File: src/rtl/regfile_port_ctrl_if.sv
// Request/response handshake bundle between a requester and regfile_port_ctrl.
// The controller side uses the slave modport; the requester uses master.
interface regfile_port_ctrl_if #(
    parameter int DATA_W = 8,
    parameter int ADDR_W = 3
);
    logic              req_valid;
    logic              req_ready;
    logic              req_rd_en;
    logic              req_wr_en;
    logic [ADDR_W-1:0] req_rs;
    logic [ADDR_W-1:0] req_rt;
    logic [ADDR_W-1:0] req_rd;
    logic [DATA_W-1:0] req_wdata;
    logic              rsp_valid;
    logic              rsp_ready;
    logic [DATA_W-1:0] rsp_data_1;
    logic [DATA_W-1:0] rsp_data_2;

    modport master (
        output req_valid, req_rd_en, req_wr_en, req_rs, req_rt, req_rd, req_wdata,
        output rsp_ready,
        input  req_ready, rsp_valid, rsp_data_1, rsp_data_2
    );

    modport slave (
        input  req_valid, req_rd_en, req_wr_en, req_rs, req_rt, req_rd, req_wdata,
        input  rsp_ready,
        output req_ready, rsp_valid, rsp_data_1, rsp_data_2
    );
endinterface

File: src/rtl/regfile_port_ctrl.sv
// Sequences operand-read / result-write requests onto the MIPS register file
// pins: read first, then write, then hand captured operands back.
module regfile_port_ctrl #(
    parameter int DATA_W = 8,
    parameter int ADDR_W = 3
) (
    input  logic              clk,
    input  logic              rst,
    regfile_port_ctrl_if.slave bus,
    output logic [ADDR_W-1:0] rf_reg_read_1,
    output logic [ADDR_W-1:0] rf_reg_read_2,
    output logic [ADDR_W-1:0] rf_reg_write,
    output logic              rf_read_write,
    output logic [DATA_W-1:0] rf_in_data,
    input  logic [DATA_W-1:0] rf_out_data_1,
    input  logic [DATA_W-1:0] rf_out_data_2,
    output logic [7:0]        op_count
);
    typedef enum logic [1:0] {IDLE, READ, WRITE, RESP} state_t;

    state_t            state;
    logic [ADDR_W-1:0] rs_q;
    logic [ADDR_W-1:0] rt_q;
    logic [ADDR_W-1:0] rd_q;
    logic [DATA_W-1:0] wdata_q;
    logic              rd_en_q;
    logic              wr_en_q;

    assign bus.req_ready = (state == IDLE) && !rst;

    always_ff @(posedge clk) begin
        if (rst) begin
            state          <= IDLE;
            rs_q           <= '0;
            rt_q           <= '0;
            rd_q           <= '0;
            wdata_q        <= '0;
            rd_en_q        <= 1'b0;
            wr_en_q        <= 1'b0;
            bus.rsp_valid  <= 1'b0;
            bus.rsp_data_1 <= '0;
            bus.rsp_data_2 <= '0;
            op_count       <= '0;
        end else begin
            case (state)
                IDLE: begin
                    if (bus.req_valid) begin
                        rs_q    <= bus.req_rs;
                        rt_q    <= bus.req_rt;
                        rd_q    <= bus.req_rd;
                        wdata_q <= bus.req_wdata;
                        rd_en_q <= bus.req_rd_en;
                        wr_en_q <= bus.req_wr_en;
                        if (bus.req_rd_en)
                            state <= READ;
                        else if (bus.req_wr_en)
                            state <= WRITE;
                        else
                            op_count <= op_count + 8'd1;
                    end
                end
                READ: begin
                    // Operands are captured before any write, so rs/rt == rd yields the old value.
                    bus.rsp_data_1 <= rf_out_data_1;
                    bus.rsp_data_2 <= rf_out_data_2;
                    if (wr_en_q) begin
                        state <= WRITE;
                    end else begin
                        state         <= RESP;
                        bus.rsp_valid <= 1'b1;
                    end
                end
                WRITE: begin
                    if (rd_en_q) begin
                        state         <= RESP;
                        bus.rsp_valid <= 1'b1;
                    end else begin
                        state    <= IDLE;
                        op_count <= op_count + 8'd1;
                    end
                end
                RESP: begin
                    if (bus.rsp_ready) begin
                        state         <= IDLE;
                        bus.rsp_valid <= 1'b0;
                        op_count      <= op_count + 8'd1;
                    end
                end
                default: state <= IDLE;
            endcase
        end
    end

    // Pin drive is gated by rst so a reset during WRITE suppresses that write immediately.
    always_comb begin
        rf_reg_read_1 = '0;
        rf_reg_read_2 = '0;
        rf_reg_write  = '0;
        rf_in_data    = '0;
        rf_read_write = 1'b0;
        if (!rst) begin
            if (state == READ) begin
                rf_reg_read_1 = rs_q;
                rf_reg_read_2 = rt_q;
            end
            if (state == WRITE) begin
                rf_reg_write  = rd_q;
                rf_in_data    = wdata_q;
                rf_read_write = 1'b1;
            end
        end
    end
endmodule

File: src/flat_wrapper.sv
// flat-port wrapper written by rule: the top's interface ports become plain ports
module regfile_port_ctrl_flat 
#(
    parameter int DATA_W = 8,
    parameter int ADDR_W = 3
)
  (clk, rst, rf_reg_read_1, rf_reg_read_2, rf_reg_write, rf_read_write, rf_in_data, rf_out_data_1, rf_out_data_2, op_count, bus_req_valid, bus_req_rd_en, bus_req_wr_en, bus_req_rs, bus_req_rt, bus_req_rd, bus_req_wdata, bus_rsp_ready, bus_req_ready, bus_rsp_valid, bus_rsp_data_1, bus_rsp_data_2);
  regfile_port_ctrl_if #(.DATA_W(DATA_W), .ADDR_W(ADDR_W)) bus_i ();
  input  logic clk;
  input  logic rst;
  output logic [ADDR_W-1:0] rf_reg_read_1;
  output logic [ADDR_W-1:0] rf_reg_read_2;
  output logic [ADDR_W-1:0] rf_reg_write;
  output logic rf_read_write;
  output logic [DATA_W-1:0] rf_in_data;
  input  logic [DATA_W-1:0] rf_out_data_1;
  input  logic [DATA_W-1:0] rf_out_data_2;
  output logic [7:0] op_count;
  input wire logic [$bits(bus_i.req_valid)-1:0] bus_req_valid;
  input wire logic [$bits(bus_i.req_rd_en)-1:0] bus_req_rd_en;
  input wire logic [$bits(bus_i.req_wr_en)-1:0] bus_req_wr_en;
  input wire logic [$bits(bus_i.req_rs)-1:0] bus_req_rs;
  input wire logic [$bits(bus_i.req_rt)-1:0] bus_req_rt;
  input wire logic [$bits(bus_i.req_rd)-1:0] bus_req_rd;
  input wire logic [$bits(bus_i.req_wdata)-1:0] bus_req_wdata;
  input wire logic [$bits(bus_i.rsp_ready)-1:0] bus_rsp_ready;
  output wire logic [$bits(bus_i.req_ready)-1:0] bus_req_ready;
  output wire logic [$bits(bus_i.rsp_valid)-1:0] bus_rsp_valid;
  output wire logic [$bits(bus_i.rsp_data_1)-1:0] bus_rsp_data_1;
  output wire logic [$bits(bus_i.rsp_data_2)-1:0] bus_rsp_data_2;
  assign bus_i.req_valid = bus_req_valid;
  assign bus_i.req_rd_en = bus_req_rd_en;
  assign bus_i.req_wr_en = bus_req_wr_en;
  assign bus_i.req_rs = bus_req_rs;
  assign bus_i.req_rt = bus_req_rt;
  assign bus_i.req_rd = bus_req_rd;
  assign bus_i.req_wdata = bus_req_wdata;
  assign bus_i.rsp_ready = bus_rsp_ready;
  assign bus_req_ready = bus_i.req_ready;
  assign bus_rsp_valid = bus_i.rsp_valid;
  assign bus_rsp_data_1 = bus_i.rsp_data_1;
  assign bus_rsp_data_2 = bus_i.rsp_data_2;
  regfile_port_ctrl #(.DATA_W(DATA_W), .ADDR_W(ADDR_W)) u_core (.clk(clk), .rst(rst), .bus(bus_i), .rf_reg_read_1(rf_reg_read_1), .rf_reg_read_2(rf_reg_read_2), .rf_reg_write(rf_reg_write), .rf_read_write(rf_read_write), .rf_in_data(rf_in_data), .rf_out_data_1(rf_out_data_1), .rf_out_data_2(rf_out_data_2), .op_count(op_count));
endmodule
File: config.mk
export PLATFORM = asap7
export DESIGN_NAME = regfile_port_ctrl_flat
export DESIGN_NICKNAME = d
export VERILOG_FILES = /design/src/rtl/regfile_port_ctrl_if.sv /design/src/rtl/regfile_port_ctrl.sv /design/src/flat_wrapper.sv
export SDC_FILE = /design/constraint.sdc
export NUM_CORES = 1
export LEC_CHECK = 0
export BUFFER_PORTS_ARGS = -buffer_cell BUFx4_ASAP7_75t_R
export CAP_MARGIN = 15
export CORE_AREA = 1 1 8.8 9
export CORNER = TC
export CTS_CLUSTER_SIZE = 24
export DETAILED_ROUTE_END_ITERATION = 16
export DIE_AREA = 0 0 9.8 10
export PLACE_DENSITY = 0.8
export SLEW_MARGIN = 5
export SYNTH_ARGS = -nofsm -noshare
export SYNTH_HDL_FRONTEND = slang
export SYNTH_SLANG_ARGS = --single-unit
File: constraint.sdc
# times in ps, capacitances in fF
create_clock -name clk -period 357 [get_ports clk]
set_input_delay 35.7 -clock clk [delete_from_list [all_inputs] [get_ports clk]]
set_output_delay 35.7 -clock clk [all_outputs]
set_load 1 [all_outputs]
==> qor.yml <==
yosys:
  synth_area_um2: 29.8
  yosys_register_bits: 46
  synthesis.instances: 232
  postSynthNetCount: 271
  yosys.area.top_type: "DFFHQNx1_ASAP7_75t_R"
  yosysSeqAreaShare_pct: 45.0
  yosys_warnings: 1
  ys_top_cells_by_area: "DFFHQNx1_ASAP7_75t_R, OA211x2_ASAP7_75t_R, NAND2x1_ASAP7_75t_R, NOR2x1_ASAP7_75t_R, AO21x1_ASAP7_75t_R"
  avgSynthCellArea_um2: 0.128
  proportion_of_netlist_area_held_by_the_largest_area_contributor_pct: 45.0
  synth_cell_types: 20
global_route:
  globalRouteTotalUtil_pct: 7.55
  globalRoutem4Util_pct: 3.70
  groute.layer.m2.usage_pct: 17.0
  grt_max_degree: 37
  grt_first_pass_wirelength_um: 979
  vias_in_the_first_global_route: 2214
  gr-usage-m3_pct: 13.6
  top_usage_layer: "M2"
  grt_remaining_overflow: 0
hold_path:
  hold_path_depth: 2
  hp-class: "in2reg"
setup_path:
  worst-setup-path-type: "reg2out"
  crit_chain: "INVx1 > OR3x2 > INVx1 > BUFx4"
  slowest_stage: "DFFHQNx1_ASAP7_75t_R"
  timing.reg2reg.worst_path_depth: 5
  worst_setup_path_end_kind: "output port"
  crit_fanout: 12
  timing.critical_path.arrival_ps: 290
  worst_path_largest_cell_delay_ps: 76
  kind_of_launch_point_of_the_worst_setup_path: "register"
  critical_path.most_common_cell: "INVx1_ASAP7_75t_R"
  cp_data_required_time_ps: 321
sta:
  sum_of_negative_setup_slack_ps: 0
  worst_slew_pin_slew_ps: 108
  worst_clock_skew_ps: 4.05
  final_hold_viol_count: 0
  slew_viol_final: 0
  setup_viol: 0
  post-route-min-period_ps: 326
  clock.fmax_mhz: 3070
  fin_crit_sh_pct: 91.2
  hold_slack_ps: 14.4
  worst_slew_margin_rel_pct: 66.4
  grt_setup_unrepaired: "false"
drt:
  post_drt_via_cell_ratio: 6.12
  detailedRoute.firstPassIterationCount: 3
  detailedRoute.firstIterationViolations: 55
  dr_total_vias: 2247
  antenna_violating_nets_post_route: 0
  wl_m3_um: 240
  detail_route.wl_per_cell_um: 1.57
  total_drc_errors_in_the_routed_layout: 0
  route.layer.m2.wl_um: 240
  totalWireLength_um: 578
  wl_m4_um: 62
finish:
  drive_gt1_share_pct: 46.9
  final_layout_net_count: 348
  synthToLayoutAreaGrowth_pct: 32.7
  final_std_cell_area_no_fill_um2: 39.5
  multi_input_comb_area_um2: 13.6
  fillers: 336
  final_standard_cell_count_with_taps_included_and_fillers_excluded: 367
  n_antenna_cell: 0
  final-seq-area_um2: 13.4
floorplan:
  io-pin-count: 83
  row_count: 29
  die_width_um: 9.80
  starting_density_of_the_core_pct: 49.3
  core-area_um2: 60.5
  design.die.area_um2: 98.0
  dieHeight_um: 10
place:
  routabilityCongestion: 0.525
  placed_cell_area_um2: 38.9
  dp_hpwl_um: 438
  placement.io_buffers: 82
  dpl.cell_count: 359
power:
  power_per_cell_area_nw_per_um2: 9610
  leakage_power_nw: 38.5
  power.ir.vdd_worst_v: 0.00219
cts:
  cts_num_sinks: 46
  ctsRootBufferMaster: "BUFx2_ASAP7_75t_R"
  worst_skew_pair.late_latency_ps: 54
  clkTransAtPathRegs_ps: 38
  tritoncts: "done"
  post-cts-setup-buffers: 0
  clock_tree.buffer_depth: 2
  cts_inserted_buffers: 5
  clock_tree.htree_level_count: 2
outcome:
  status: "complete, no violations"
run:
  max_cap_viol_count: 0
[cell usage in the layout (no fill, tap or decap), types with 5 or more instances in the layout]
| master | synthesis | final |
|---|---|---|
| BUFx2_ASAP7_75t_R | 15 | 8 |
| OA211x2_ASAP7_75t_R | 38 | 38 |
| NAND2x1_ASAP7_75t_R | 24 | 24 |
| AND2x2_ASAP7_75t_R | 5 | 5 |
| OAI21x1_ASAP7_75t_R | 6 | 6 |
| NOR2x1_ASAP7_75t_R | 21 | 21 |
| INVx1_ASAP7_75t_R | 31 | 31 |
| AO21x1_ASAP7_75t_R | 19 | 19 |
| BUFx4_ASAP7_75t_R | 0 | 82 |
| DFFHQNx1_ASAP7_75t_R | 46 | 46 |
| OR3x1_ASAP7_75t_R | 7 | 6 |
[registers in the layout (all words and copies together) (netlist names)]
| register | count |
|---|---|
| u_core.rd_en_q | 1 |
| u_core.op_count | 8 |
| u_core.wdata_q | 8 |
| u_core.bus.rsp_data_1 | 8 |
| u_core.rs_q | 3 |
| u_core.wr_en_q | 1 |
| u_core.bus.rsp_data_2 | 8 |
| u_core.rd_q | 3 |
| u_core.rt_q | 3 |
| u_core.state | 2 |
| u_core.bus.rsp_valid | 1 |
[where the power goes]
| group | switching (mW) | internal, mW |
|---|---|---|
| clock network | 0.0447 | 0.0199 |
| registers | 0.0130 | 0.182 |
| logic | 0.0509 | 0.0689 |
[routing by layer]
metal / part of all wire, % / vias up
M5: 5.9 / 0
M2: 42 / 1136
M1: - / 926
M7: 0 / -
M4: 11 / 45
M3: 42 / 140
M6: 0 / 0
[Yosys cell counts]
cell	number
NOR2x1_ASAP7_75t_R	21
BUFx3_ASAP7_75t_R	2
DFFHQNx1_ASAP7_75t_R	46
OA211x2_ASAP7_75t_R	38
OAI21x1_ASAP7_75t_R	6
NAND2x1_ASAP7_75t_R	24
OR2x2_ASAP7_75t_R	4
OA22x2_ASAP7_75t_R	1
AO21x1_ASAP7_75t_R	19
INVx1_ASAP7_75t_R	31
AOI21x1_ASAP7_75t_R	2
OR3x1_ASAP7_75t_R	7
BUFx2_ASAP7_75t_R	15
OA33x2_ASAP7_75t_R	1
OR4x1_ASAP7_75t_R	3
AND3x1_ASAP7_75t_R	4
AO32x1_ASAP7_75t_R	1
XNOR2x1_ASAP7_75t_R	1
BUFx6f_ASAP7_75t_R	1
AND2x2_ASAP7_75t_R	5
[timing repair]
action | 4_1_cts | 5_1_grt
hold endpoints to repair | 1 | 0
hold buffers | 1 | 0
setup endpoints to repair | 0 | 12
gates resized for setup | 0 | 1
[critical path, delay by kind of cell, from the launching register on]
kind,cells,cell delay [ps]
buffers and inverters,3,87
DFF,1,76
and+or+nand+nor,1,72
[final timing paths]
path,to,startpoint,slack [ps]
max,rf_read_write,u_core.state[0],31
min,u_core.rd_q[1],bus_req_rd[1],14
max reg2reg,u_core.op_count[7],u_core.state[0],63
min reg2reg,u_core.op_count[3],u_core.op_count[3],55
[per-stage QoR]
stage / power (mW) / worst slack (ps) / utilization (%)
floorplan: 0.287 / 103 / -
global placement: 0.322 / 73.8 / 64.4
detailed placement: 0.322 / 67.3 / 64.4
CTS: 0.382 / 7.11 / 65.3
global route: 0.392 / 19.7 / 65.4
finish: 0.380 / 31.3 / 65.4
[area by class of cell]
type,count,area share (%)
repair buffers,88,22.6
clock buffers,7,1.29
multi-input cells,137,34.5
well taps,58,4.28
flip-flops and latches,46,33.9
inverters,31,3.43
[logic make-up (layout without fill, tap and decap cells)]
group | Yosys count | count (layout) | synth area share, %
and+or+nand+nor | 68 | 68 | 20.1
DFF | 46 | 46 | 45.0
AOI/OAI and AO/OA | 68 | 68 | 25.0
xor gates and xnor gates | 1 | 1 | 0.587
buffers and inverters | 49 | 126 | 9.30
Power figures use the tool's default switching activity.
